[src/rtl/pharmacy_heap_queue.sv]
// rtl/pharmacy_heap_queue.sv - min-priority (ID, key) queue held as a 1-based register heap
// Sifting advances one heap level per cycle; list streams heap slots in array order.
module pharmacy_heap_queue #(
   parameter int ID_W  = 5,
   parameter int KEY_W = 8,
   parameter int DEPTH = 10,
   localparam int CNT_W = $clog2(DEPTH + 1)
) (
   input  logic             clk,
   input  logic             rst_n,
   input  logic             cmd_valid,
   input  logic [1:0]       cmd,
   input  logic [ID_W-1:0]  cmd_id,
   input  logic [KEY_W-1:0] cmd_key,
   output logic             cmd_ready,
   output logic             out_valid,
   output logic [ID_W-1:0]  out_id,
   output logic [KEY_W-1:0] out_key,
   output logic             out_last,
   output logic [CNT_W-1:0] count,
   output logic             full,
   output logic             empty,
   output logic             err
);

   localparam logic [1:0] CMD_LIST = 2'b00;
   localparam logic [1:0] CMD_CLR  = 2'b01;
   localparam logic [1:0] CMD_INS  = 2'b10;
   localparam logic [1:0] CMD_DEL  = 2'b11;

   localparam logic [CNT_W-1:0] ONE     = CNT_W'(1);
   localparam logic [CNT_W-1:0] TWO     = CNT_W'(2);
   localparam logic [CNT_W-1:0] DEPTH_C = CNT_W'(DEPTH);

   typedef enum logic [1:0] {IDLE, SIFT_UP, SIFT_DOWN, LIST} state_t;

   state_t state, state_next;

   // Slot 0 is never a live entry; it only absorbs reads for absent children.
   logic [ID_W-1:0]  id_mem  [0:DEPTH];
   logic [KEY_W-1:0] key_mem [0:DEPTH];

   logic [CNT_W-1:0] pos, idx, parent, l_idx, r_idx, child;
   logic [CNT_W:0]   l, r;
   logic             has_l, has_r, swap_up, swap_down, accept;

   assign cmd_ready = rst_n && (state == IDLE);
   assign accept    = cmd_valid && cmd_ready;
   assign full      = (count == DEPTH_C);
   assign empty     = (count == '0);

   always_comb begin
      parent    = pos >> 1;
      swap_up   = (pos > ONE) && (key_mem[pos] < key_mem[parent]);
      l         = {pos, 1'b0};
      r         = l + 1'b1;
      has_l     = (l <= {1'b0, count});
      has_r     = (r <= {1'b0, count});
      l_idx     = has_l ? l[CNT_W-1:0] : '0;
      r_idx     = has_r ? r[CNT_W-1:0] : '0;
      // Left child wins ties so equal keys stay put.
      child     = (has_r && (key_mem[r_idx] < key_mem[l_idx])) ? r_idx : l_idx;
      swap_down = has_l && (key_mem[child] < key_mem[pos]);
   end

   always_comb begin
      state_next = state;
      case (state)
         IDLE: begin
            if (accept) begin
               case (cmd)
                  CMD_INS:  if (!full)       state_next = SIFT_UP;
                  CMD_DEL:  if (count > TWO) state_next = SIFT_DOWN;
                  CMD_LIST: if (count > ONE) state_next = LIST;
                  default:  state_next = IDLE;
               endcase
            end
         end
         SIFT_UP:   if (!swap_up)      state_next = IDLE;
         SIFT_DOWN: if (!swap_down)    state_next = IDLE;
         LIST:      if (idx == count)  state_next = IDLE;
         default:   state_next = IDLE;
      endcase
   end

   always_ff @(posedge clk) begin
      if (!rst_n) state <= IDLE;
      else        state <= state_next;
   end

   always_ff @(posedge clk) begin
      if (!rst_n) begin
         count     <= '0;
         pos       <= '0;
         idx       <= '0;
         out_valid <= 1'b0;
         out_id    <= '0;
         out_key   <= '0;
         out_last  <= 1'b0;
         err       <= 1'b0;
      end else begin
         out_valid <= 1'b0;
         out_last  <= 1'b0;
         err       <= 1'b0;
         case (state)
            IDLE: begin
               if (accept) begin
                  case (cmd)
                     CMD_INS: begin
                        if (full) begin
                           err <= 1'b1;
                        end else begin
                           id_mem[count + ONE]  <= cmd_id;
                           key_mem[count + ONE] <= cmd_key;
                           count                <= count + ONE;
                           pos                  <= count + ONE;
                        end
                     end
                     CMD_DEL: begin
                        if (empty) begin
                           err <= 1'b1;
                        end else begin
                           out_valid  <= 1'b1;
                           out_last   <= 1'b1;
                           out_id     <= id_mem[ONE];
                           out_key    <= key_mem[ONE];
                           id_mem[ONE]  <= id_mem[count];
                           key_mem[ONE] <= key_mem[count];
                           count      <= count - ONE;
                           pos        <= ONE;
                        end
                     end
                     CMD_LIST: begin
                        // The first beat leaves straight from IDLE so beats start next cycle.
                        if (!empty) begin
                           out_valid <= 1'b1;
                           out_last  <= (count == ONE);
                           out_id    <= id_mem[ONE];
                           out_key   <= key_mem[ONE];
                           idx       <= TWO;
                        end
                     end
                     default: count <= '0;
                  endcase
               end
            end
            SIFT_UP: begin
               if (swap_up) begin
                  id_mem[pos]     <= id_mem[parent];
                  key_mem[pos]    <= key_mem[parent];
                  id_mem[parent]  <= id_mem[pos];
                  key_mem[parent] <= key_mem[pos];
                  pos             <= parent;
               end
            end
            SIFT_DOWN: begin
               if (swap_down) begin
                  id_mem[pos]    <= id_mem[child];
                  key_mem[pos]   <= key_mem[child];
                  id_mem[child]  <= id_mem[pos];
                  key_mem[child] <= key_mem[pos];
                  pos            <= child;
               end
            end
            LIST: begin
               out_valid <= 1'b1;
               out_last  <= (idx == count);
               out_id    <= id_mem[idx];
               out_key   <= key_mem[idx];
               if (idx != count) idx <= idx + ONE;
            end
            default: ;
         endcase
      end
   end

endmodule

[config.mk]
export PLATFORM = asap7
export DESIGN_NAME = pharmacy_heap_queue
export DESIGN_NICKNAME = d
export VERILOG_FILES = /design/src/rtl/pharmacy_heap_queue.sv
export SDC_FILE = /design/constraint.sdc
export NUM_CORES = 1
export LEC_CHECK = 0
export BUFFER_PORTS_ARGS = -buffer_cell BUFx3_ASAP7_75t_R
export CAP_MARGIN = 10
export CORE_ASPECT_RATIO = 0.9
export CORE_UTILIZATION = 50
export CORNER = BC
export DETAILED_ROUTE_END_ITERATION = 10
export PLACE_DENSITY = 0.68
export SYNTH_ARGS = -nofsm -noshare
export SYNTH_HDL_FRONTEND = slang
export SYNTH_SLANG_ARGS = --single-unit
[constraint.sdc]
# times in ps, capacitances in fF
create_clock -name clk -period 1550 [get_ports clk]
set_input_delay 155 -clock clk [delete_from_list [all_inputs] [get_ports clk]]
set_output_delay 155 -clock clk [all_outputs]
set_load 2 [all_outputs]
# Word level (Yosys, flattened, before mapping)
# Memories as Yosys holds them, arrays and structs flattened. A register that Yosys moved wholly into a read port is not among the register bits.
# Index checks and enable logic that the tools add are counted.
# op_classes
eq_ne,26
reduce_logical,23
addsub,4
n_lt_le_gt_ge,8
n_bitwise,3
muxes,100
# op_table
op,count
two-way mux 4 bit,35
two-way mux 8 bit,7
two-way mux 5 bit,7
two-way mux 1 bit,32
< comparator 8 bit,3
one-hot mux 4 bit (3 select lines),2
OR reduction 8 bit,3
"inequality test 2 bit, second input constant",11
one-hot mux 4 bit (2 select lines),2
one-hot mux 8 bit (2 select lines),1
OR reduction 5 bit,3
two-way mux 2 bit,7
AND reduction 7 bit,2
"inequality test 3 bit, second input constant",4
<= comparator 5 x 4 -> 1 bit,2
one-hot mux 5 bit (2 select lines),1
AND reduction 5 bit,2
"adder 4 x 1 -> 4 bit, second input constant",2
"== test 2 bit, second input constant",4
"> comparator 4 x 1 -> 1 bit, second input constant",2
one-hot mux 1 bit (2 select lines),4
one-hot mux 2 bit (4 select lines),1
one-hot mux 2 bit (3 select lines),1
"adder 5 x 1 -> 5 bit, second input constant",1
19 further kinds,25
# word_totals
out_inout_bits,23
ramBits,143
wordCells,175
ff_bits,30
mem_count,2
# mem_list
memory,words,width,read_ports,rd_clocked_by_memory_dff,write_ports,line,rtl
key_mem,11,8,8,4,2,41,logic [KEY_W-1:0] key_mem [0:DEPTH];
id_mem,11,5,6,4,2,40,logic [ID_W-1:0] id_mem [0:DEPTH];

# Depth between registers and ports, before layout
# Gate-level depths: netlist (run 1).
# An unclocked memory read counts as a cell.
# depth
ltp_word,17
ltp_mapped,26
ltp_nobuf,18

# Worst setup path before layout (run 1)
# OpenSTA, ideal clock, no wires.
# synth_path
path_kind,reg2reg
from,register pos[2]
to,memory id_mem[7][0]
t_required_ps,1534.8
t_arrival_ps,585.0
path_stages_with_launch,24
setup_slack_ps,949.8
setup_time_ps,15.2
synth_period_minus_slack_ps,600.2
path_cell_list,DFFHQNx1 -> INVx2 -> AO21x1 -> BUFx3 -> OR4x1 -> BUFx3 -> NAND2x2 -> OA222x2 -> XNOR2x1 -> AOI211x1 -> AOI21x1 -> OAI21x1 -> BUFx6f -> AO211x2 -> AO21x1 -> AO32x1 -> OR3x2 -> OA31x2 -> BUFx6f -> OR5x1 -> AO221x2 -> BUFx6f -> NAND2x2 -> AO31x2
# synth_rtl
item,line,rtl
"start, declared",43,"logic [CNT_W-1:0] pos, idx, parent, l_idx, r_idx, child;"
"start signal, assigned",116,pos <= count + ONE;
"start signal, assigned",153,pos <= parent;
"start signal, assigned",162,pos <= child;
"end, declared",40,

==> results of run 1 <==
-- Yosys cell counts, types with 31 or more instances --
cell      count
AO211x2      61
AND2x2      236
AOI211x1     31
OR4x1        52
INVx1       200
DFFHQNx1    185
AND3x1       89
AO21x1      245
OA31x2       60
BUFx2       262
OA21x2      159
OR3x1       163
NOR2x1       56
OA211x2     312
OR2x2        83
AOI21x1      34
AO31x2       56
NAND2x1     285
-- report_power, final --
group	leakage (nW)	internal, mW	switching [mW]
combinational	175	0.646	0.716
clock	7.22	0.128	0.0844
sequential	29.1	0.288	0.134
-- logic make-up (layout without fill, tap and decap cells) --
kind of cell,count (synthesis),count (layout),synth area share (%)
compound gates,1070,1070,43.7
xor+xnor,10,10,0.507
flops,185,185,16.9
simple gates,1011,1011,28.5
buf+inv,501,301,10.0
fa+ha+maj,9,9,0.370
-- sequential cells by signal, indices dropped and copies added (netlist names), named ones only --
register   count
count          4
err            1
id_mem        55
idx            4
key_mem       88
out_id         5
out_key        8
out_last       1
out_valid      1
pos            4
state          2
-- metrics by stage --
stage / cells / worst slack (ps) / utilization, % / hold slack, ps / area (um^2)
after floorplan: 2786 / 950 / - / 47.3 / 319
after global placement: 2773 / 397 / 48.9 / 53.5 / 309
after detailed placement: 2776 / 378 / 49.0 / 53.3 / 309
after CTS: 2806 / 375 / 50.2 / 54.2 / 317
after global routing: 2807 / 316 / 50.2 / 57.1 / 317
final: 2807 / 327 / 50.2 / 54.1 / 317
-- metal layers --
layer / up-vias / track usage, %
M2: 15300 / 39.7
M1: 9622 / -
M6: 0 / 0.0832
M7: - / 0.0227
M5: 25 / 4.96
M4: 366 / 10.4
M3: 3377 / 32.5
-- cell type report --
type / count / area share (%)
multi-input combinational: 2100 / 73.6
sequential: 185 / 17.0
inverter: 206 / 2.91
clock buffer: 24 / 2.13
timing repair buffer: 65 / 2.05
tap: 221 / 2.03
clock inverter: 6 / 0.262
-- worst max-delay path, stage by stage (launching register included) --
cell	delay [ps]
DFFHQNx1	128
INVx2	90
OA211x2	62
OR4x1	87
NAND2x2	42
OA222x2	38
XNOR2x1	18
AOI211x1	23
AOI21x1	46
OAI21x1	58
BUFx3	48
AO221x1	36
OA211x2	29
AO221x1	34
NAND3x1	26
AO31x2	72
OR3x1	82
NOR3x1	112
AOI21x1	81
OA31x2	41
-- final timing paths --
kind	end	slack [ps]	cells past startpoint
worst min-delay path	id_mem[3][4]	54	2
worst max-delay path	key_mem[8][4]	327	19
worst max register to register	key_mem[8][4]	327	19
worst min register to register	id_mem[3][4]	54	2
==> results.md, run 1 <==
* Status: finished clean
* Num rows at between 80 and 90
* Routed Antenna Nets at 0
* Post-synth top area share at 16.9%
* Register Area at ~54 um^2
* CTS max path bufs at 2
* Starting density of the core at 50.6%
* Layout Nets at 2,593
* Vias after detailed routing at ~29,000
* Critical Path AT at 1279 ps
* WS Path Type: flip-flop to flip-flop
* Root Driver: BUFx8
* Mapped cell area at about 320 um^2
* Total wire length at roughly 11,000 um
* Seq/Total Area, Yosys at between 10% and 20%
* Syn_nets at 2,804
* Slew @ Worst Pin at between 300 and 400 ps
* Routed length on M3 at roughly 5000 um
* Post-synthesis register bit count at between 150 and 200
* Min-delay src: id_mem[3][4]
* WL M2 at ~3700 um
* RR Startpoint: pos[0]
* Core ar. at 631 um^2
* Post-cts resize count at 0
* Yosys Warn Count at 1
* Clock tree from TritonCTS: built
* CP Launch Type: flip-flop
* RSZ-0062 raised after global routing: no
* Setup TNS at 0 ps
* First-pass GRT wire length at between 15,000 and 20,000 um
* Commonest non-fill, non-tap cell in the layout: OA211x2
* Post-CTS Hold Buffers at 0
* Gr usage total at roughly 18%
* Area of the multi-input gates at approximately 230 um^2
* Design Power at about 2.0 mW
* Max-cap violation count at 0
* WL per Instance at 4.09 um
* Vias per cell at roughly 10
* Post-synthesis async set-or-reset flop share at 0%
* DIE AREA at roughly 740 um^2
* Cells after Synth at 2,786
* Synth Flop Type: DFFHQNx1
* Layout overhead on the synthesized area at -0.689%
* Hpwl dp at a little under 8000 um
* CP Capture Type: flip-flop
* Routability cong. at around 0.74
* Post-synth cell types at 51
* Most frequent cells in the layout: OA211x2 (312), NAND2x1 (285), AO21x1 (245)
* Tmin final at between 1000 and 1500 ps
* Die height at between 20 and 30 um
* Count of input and output buffers at 40
* Largest area contributor in the netlist: DFFHQNx1
* IO Pins at 41
* Deepest level of the CTS H-tree at 4
* Diode count at 0
* Insertion delay to the later sink of the worst-skew pair at ~70 ps
* Hold Crit Class: flip-flop to flip-flop
* LEAKAGE at between 200 and 250 nW
* Avg Cell Area, Syn at 0.115 um^2
* GRT overflow at 0
* # clock sinks at between 150 and 200
* Share of post-route cells with drive strength above 1 at 43.2%
* Clock transition at path regs at around 12 ps
* Slew Limit Fails at 0
* Crit-path max FO at 48
* Normalized max-slew margin at 4.69%
* Data required, critical path at approximately 1600 ps
* Max Fclk at around 0.82 GHz
* Die width at between 20 and 30 um
* M4 WL at approximately 2300 um
* # DRC at 0
* Largest net degree at the start of global routing at between 100 and 150
* Setup bufs post-CTS at 0
* Fin crit share at between 70 and 80%
* DRT Pass-1 Iters at 6
* Total CTS buffers at 17
* Synth area leaders: DFFHQNx1 (17%), OA211x2 (11%), NAND2x1 (7.8%), AO21x1 (6.7%), AND2x2 (6.5%)
* Max Clock Skew at roughly 11 ps
* Setup violators final at 0
* Filler instances at 3,291
* Worst VDD drop at 0.00213 V
* Max Used Layer: M6
* Critical path origin: pos[0]
* DR iter-0 viols at 1,049
* Hold Vio Cnt, Final at 0
* Vias in the first global route at around 24,000
* PD cells at between 6000 and 7000 mW/mm^2
Power figures use the tool's default switching activity.
==> run 2, diff against run 1 <==
PLACE_DENSITY = 0.71   (was 0.68)
clock period = 1060 ps   (was 1550 ps; I/O delays follow)
==> run 2 against run 1 <==
Net effect:
- global-route usage about the same
- clock-buffer cell count unchanged
- utilization is 0.35 points higher
- die area is the same
- critical path depth is 1 higher
- clock power up 62%
- register-to-register slack lost 220 ps
- clock skew decreased by 2.5 ps
- routed wire length up 0.14%
==> results.md, run 2 (synthesized netlist as in run 1, its figures left out) <==
* Routability cong. at just over 0.7
* Fin crit share at 90.0%
* P_sw at about 1.4 mW
* Vias after detailed routing at roughly 29,000
* Hold Crit Endpoint: id_mem[3][3]
* Critical path buffer and inverter count at 3
* Critical Path AT at about 1000 ps
* Data required, critical path at about 1100 ps
* Routed length on M3 at between 4000 and 5000 um
* Max Used Layer: M7
* Design Power at around 3.0 mW
* CP Launch Type: flip-flop
* Setup TNS at 0 ps
* R2R setup slack at approximately 110 ps
* Tmin final at 955 ps
* WHS Path Cells at 2
* # clock sinks at approximately 190
* Most frequent cells in the layout: OA211x2 (312), NAND2x1 (285), AO21x1 (245)
* Insertion delay to the later sink of the worst-skew pair at about 67 ps
* Deepest level of the CTS H-tree at 4
* # DRC at 0
* Num rows at 88
* Top reg by flops: key_mem
* Vias per cell at slightly above 10
* Diode count at 0
* CP peak stage delay at ~140 ps
* M4 WL at 2460 um
* Slew Limit Fails at 0
* Die height at 26.0 um
* Status: finished clean
* Worst path cell trace: INVx1, MAJx2, OAI21x1, BUFx3, AND2x2, OR3x1, OA211x2, MAJx2, AOI21x1, OAI21x1, AOI211x1, OR4x1, OR4x1, OR3x2, AOI211x1, BUFx3, OR5x1, AOI211x1, NAND2x1, AO31x2
* Sw Ratio at a little under half
* Max Fclk at around 1.0 GHz
* Reg2reg end: id_mem[6][0]
* Hpwl dp at ~8200 um
* Setup violators final at 0
* Hold Slack at 54.1 ps
* First-pass GRT wire length at around 16,000 um
* WS Path Type: flip-flop to flip-flop
* PD cells at slightly above 9000 mW/mm^2
* WL per Instance at about 4.1 um
* Starting density of the core at between 50% and 60%
* Commonest non-fill, non-tap cell in the layout: OA211x2
* Crit-path max FO at 26
* DIE AREA at between 700 and 800 um^2
* Hold Crit Class: flip-flop to flip-flop
* R2R depth at 20
* Seq pwr share at between 20% and 30%
* CP top delay family: compound AO/OA/AOI/OAI gates
* Gr usage total at about 18%
* Area of the multi-input gates at between 200 and 250 um^2
* Layout overhead on the synthesized area at -0.00439%
* Filler instances at between 3,000 and 4,000
* Slowest cell on the critical path: AOI211x1
* DRT Pass-1 Iters at 5
* Core ar. at 631 um^2
* Top cell by count, worst path: AOI211x1
* Max reg flops at 88
* Setup bufs post-CTS at 0
* Register Area at roughly 54 um^2
* Min-delay src: id_mem[3][3]
* Total CTS buffers at 17
* Total wire length at around 11,000 um
* IO Pins at 41
* RSZ-0062 raised after global routing: no
* WL M2 at approximately 3400 um
* LEAKAGE at 212 nW
* Die width at 28.6 um
* DR iter-0 viols at 1,049
* Clock network fraction of design power at 11.6%
* GRT overflow at 0
* Critical path origin: count[1]
* Vias in the first global route at approximately 24,000
* CTS max path bufs at 2
* RR Startpoint: count[1]
* Normalized max-slew margin at 19.9%
* P_int at about 1.6 mW
* Layout Nets at between 2,000 and 3,000
* Root Driver: BUFx8
* Max-cap violation count at 0
* Logic pwr share at around two thirds
* Post-CTS Hold Buffers at 0
* Slew @ Worst Pin at ~260 ps
* Clock transition at path regs at approximately 12 ps
* Hold Vio Cnt, Final at 0
* Post-cts resize count at 0
* Count of input and output buffers at 40
* Clock tree from TritonCTS: built
* Largest net degree at the start of global routing at 55
* Share of post-route cells with drive strength above 1 at 43.5%
* Routed Antenna Nets at 0
* Largest regs: key_mem x88, id_mem x55, out_key x8
* CP Capture Type: flip-flop
* Max Clock Skew at a little over 8 ps
* Worst VDD drop at roughly 0.0034 V
[run 2: cell count changes in the layout (fill, tap and decap cells not counted), sizes merged]
cell | before | now
BUF | 89 | 103
CKINVDC | 1 | 4
INV | 211 | 210
[run 2: worst max path at each step]
| stage | endpoint | slack [ps] | cells past startpoint |
|---|---|---|---|
| 6_report | id_mem[6][0] | 105 | 20 |
| 5_1_grt | id_mem[6][1] | 103 | 20 |
| 4_1_cts | id_mem[6][0] | 141 | 19 |
| 3_5_place_dp | id_mem[6][3] | 148 | 19 |
| 3_3_place_gp | id_mem[6][3] | 162 | 20 |
| 2_1_floorplan | id_mem[7][0] | 460 | 23 |
[run 2: worst min-delay path, stage by stage (launching register included)]
cell and delay, ps:
DFFHQNx1 45, AOI211x1 10, AO31x2 10
[run 2: layout make-up]
cell class,instances,share of cell area [%]
Tap cell,221,2.02
Inverter,206,2.88
Timing Repair Buffer,79,2.20
Clock buffer,24,2.34
Multi-Input combinational cell,2100,73.1
Clock inverter,8,0.557
Sequential cell,185,16.9
[run 2: power groups by stage]
stage / logic, mW / registers [mW] / clock network (mW)
final: 1.99 / 0.630 / 0.344
after global routing: 2.02 / 0.628 / 0.351
after CTS: 1.93 / 0.619 / 0.343
after detailed placement: 1.93 / 0.627 / 0
after global placement: 1.91 / 0.628 / 0
after floorplan: 1.80 / 0.520 / 0
[run 2: layer usage]
| metal | vias up | track usage [%] |
|---|---|---|
| M1 | 9651 | - |
| M2 | 14900 | 38.6 |
| M3 | 3656 | 32.7 |
| M4 | 440 | 10.8 |
| M5 | 53 | 5.16 |
| M6 | 6 | 0.0250 |
| M7 | - | 0.340 |
[run 2: metrics by stage]
step,cell area (um^2),setup WS (ps),utilization (%),instances
2_1_floorplan,319,460,-,2786
3_3_place_gp,310,162,49.1,2790
3_5_place_dp,310,148,49.1,2791
4_1_cts,319,141,50.6,2823
5_1_grt,319,103,50.6,2823
6_report,319,105,50.6,2823
==> run 3, diff against run 2 <==
CELL_PAD_IN_SITES_DETAIL_PLACEMENT = 1   (was default)
CELL_PAD_IN_SITES_GLOBAL_PLACEMENT = 2   (was default)
CORE_UTILIZATION = 38   (was 50)
PLACE_DENSITY = default   (was 0.71)
PLACE_DENSITY_LB_ADDON = 0.1   (was default)
==> run 3 against run 2 <==
Net effect:
- routed wire length is 23% higher
- combinational power is 4% higher
- utilization is 12 points lower
- register-to-register slack worse by 7 ps
- setup slack worse by 7.1 ps
- final cell count is 1.3% higher
- via count is 0.89% higher
- global-route usage is 0.80 points lower
- sequential share of layout area is 0.13 points lower
- clock power is 1% lower
==> results.md, run 3 (synthesized netlist as in run 1, its figures left out) <==
* Status: finished clean
* DIE AREA at just under 0.001 mm^2
* Max Clock Skew at 10.3 ps
* LEAKAGE at roughly 210 nW
* Post-CTS Hold Buffers at 0
* CTS max path bufs at 2
* Vias after detailed routing at 29,000
* Post-cts resize count at 0
* Largest net degree at the start of global routing at 73
* Setup violators final at 0
* Commonest non-fill, non-tap cell in the layout: OA211x2
* Most frequent cells in the layout: OA211x2 (312), NAND2x1 (285), AO21x1 (245)
* Sw Ratio at 49.0%
* Setup TNS at 0 ps
* DR iter-0 viols at between 900 and 1,000
* Fin crit share at 90.7%
* Die height at between 20 and 30 um
* Post-route cell area at roughly 320 um^2
* Seq pwr share at a little over a fifth
* Worst VDD drop at around 0.0024 V
* Routability cong. at between 0.6 and 0.7
* Min-delay src: key_mem[3][0]
* Total wire length at 14,100 um
* Area of the multi-input gates at roughly 230 um^2
* Layout Nets at 2,611
* Vias in the first global route at between 20,000 and 25,000
* Hpwl dp at between 10,000 and 15,000 um
* RR Startpoint: pos[2]
* Diode count at 0
* Max reg flops at between 80 and 90
* Data required, critical path at roughly 1100 ps
* # clock sinks at 185
* Setup bufs post-CTS at 0
* Tmin final at around 960 ps
* Starting density of the core at between 30% and 40%
* Routed length on M3 at between 6000 and 7000 um
* R2R depth at 20
* Hold Slack at ~56 ps
* Vias per cell at 10.1
* Hold Crit Class: flip-flop to flip-flop
* Critical Path AT at ~1000 ps
* P_sw at about 1.5 mW
* Clock tree from TritonCTS: built
* Total CTS buffers at 17
* Largest regs: key_mem x88, id_mem x55, out_key x8
* Clock transition at path regs at 13 ps
* CP Capture Type: flip-flop
* Slew @ Worst Pin at 282 ps
* WS Path Type: flip-flop to flip-flop
* WL per Instance at 4.93 um
* Logic pwr share at 67.8%
* WL M2 at roughly 5500 um
* Root Driver: BUFx8
* IO Pins at 41
* Gr usage total at 17.0%
* Hold Crit Endpoint: key_mem[3][0]
* DRT Pass-1 Iters at 4
* R2R setup slack at between 90 and 100 ps
* Layout overhead on the synthesized area at 0.781%
* Slew Limit Fails at 0
* Deepest level of the CTS H-tree at 4
* Count of input and output buffers at 40
* Routed Antenna Nets at 0
* Core ar. at 832 um^2
* Register Area at roughly 54 um^2
* # DRC at 0
* Top reg by flops: key_mem
* PD cells at between 9000 and 10,000 mW/mm^2
* RSZ-0062 raised after global routing: no
* GRT overflow at 0
* Normalized max-slew margin at 11.9%
* Hold Vio Cnt, Final at 0
* Critical path origin: pos[2]
* Design Power at 3.03 mW
* Clock network fraction of design power at roughly 11%
* Crit-path max FO at 27
* CP Launch Type: flip-flop
* First-pass GRT wire length at around 19,000 um
* M4 WL at around 1800 um
* Insertion delay to the later sink of the worst-skew pair at ~69 ps
* Cell Area, Placed at approximately 310 um^2
* Filler instances at about 5,100
* Share of post-route cells with drive strength above 1 at approximately 44%
* P_int at 1.55 mW
* Reg2reg end: key_mem[8][2]
* Die width at 32.6 um
* Max-cap violation count at 0
* Num rows at 101
* WHS Path Cells at 2
* Max Fclk at between 1 and 1.5 GHz
-- run 3: changes by cell type in the layout (fill, tap and decap cells not counted), sizes merged --
cell	delta
BUF	-1
INV	-2
CKINVDC	+7
-- run 3: metal layers --
metal / vias up / global-route usage [%] / share of wire (%)
M7: - / 0 / 0
M2: 16800 / 39.9 / 39
M3: 2360 / 33.1 / 46
M1: 9660 / - / -
M6: 0 / 0 / 0.021
M4: 208 / 7.13 / 13
M5: 6 / 2.73 / 2.3
-- run 3: how the worst max path moves through the flow --
stage                     slack (ps)             to  cells past startpoint
after floorplan                  460   id_mem[7][0]                     23
after global placement           153  key_mem[8][2]                     20
after detailed placement         133   id_mem[8][2]                     20
after CTS                        130  key_mem[8][2]                     20
after global routing              88  key_mem[8][2]                     20
final                             98  key_mem[8][2]                     20
-- run 3: worst max-delay path: stages, from the launching register on --
cell and delay [ps]:
DFFHQNx1 73, INVx2 11, AO21x1 41, OR4x1 51
BUFx3 36, NAND2x2 24, OA222x2 36, XNOR2x1 17
AOI211x1 22, AOI21x1 46, OAI21x1 70, AO221x1 42
OA211x2 30, AO221x1 35, NAND3x1 27, AO31x2 47
OR3x1 51, BUFx3 32, NOR3x1 77, AOI21x1 88
OA31x2 43
-- run 3: power by group through the flow --
| stage | clock network, mW | logic (mW) | registers, mW |
|---|---|---|---|
| floorplan | 0 | 1.80 | 0.520 |
| global placement | 0 | 2.00 | 0.641 |
| detailed placement | 0 | 2.01 | 0.639 |
| CTS | 0.340 | 2.02 | 0.631 |
| global route | 0.348 | 2.10 | 0.639 |
| finish | 0.339 | 2.06 | 0.637 |
-- run 3: area by class of cell --
| class | instances | area share [%] |
|---|---|---|
| clock buffer | 19 | 1.86 |
| clock inverter | 13 | 1.32 |
| inverter | 206 | 2.86 |
| multi-input combinational | 2100 | 72.5 |
| sequential | 185 | 16.8 |
| tap | 253 | 2.29 |
| timing repair buffer | 83 | 2.37 |
-- run 3: stage by stage --
step | utilization [%] | setup WS (ps) | cells
global route | 38.7 | 87.7 | 2859
CTS | 38.7 | 130 | 2859
detailed placement | 37.4 | 133 | 2827
floorplan | - | 460 | 2786
finish | 38.7 | 98.3 | 2859
global placement | 37.4 | 153 | 2824
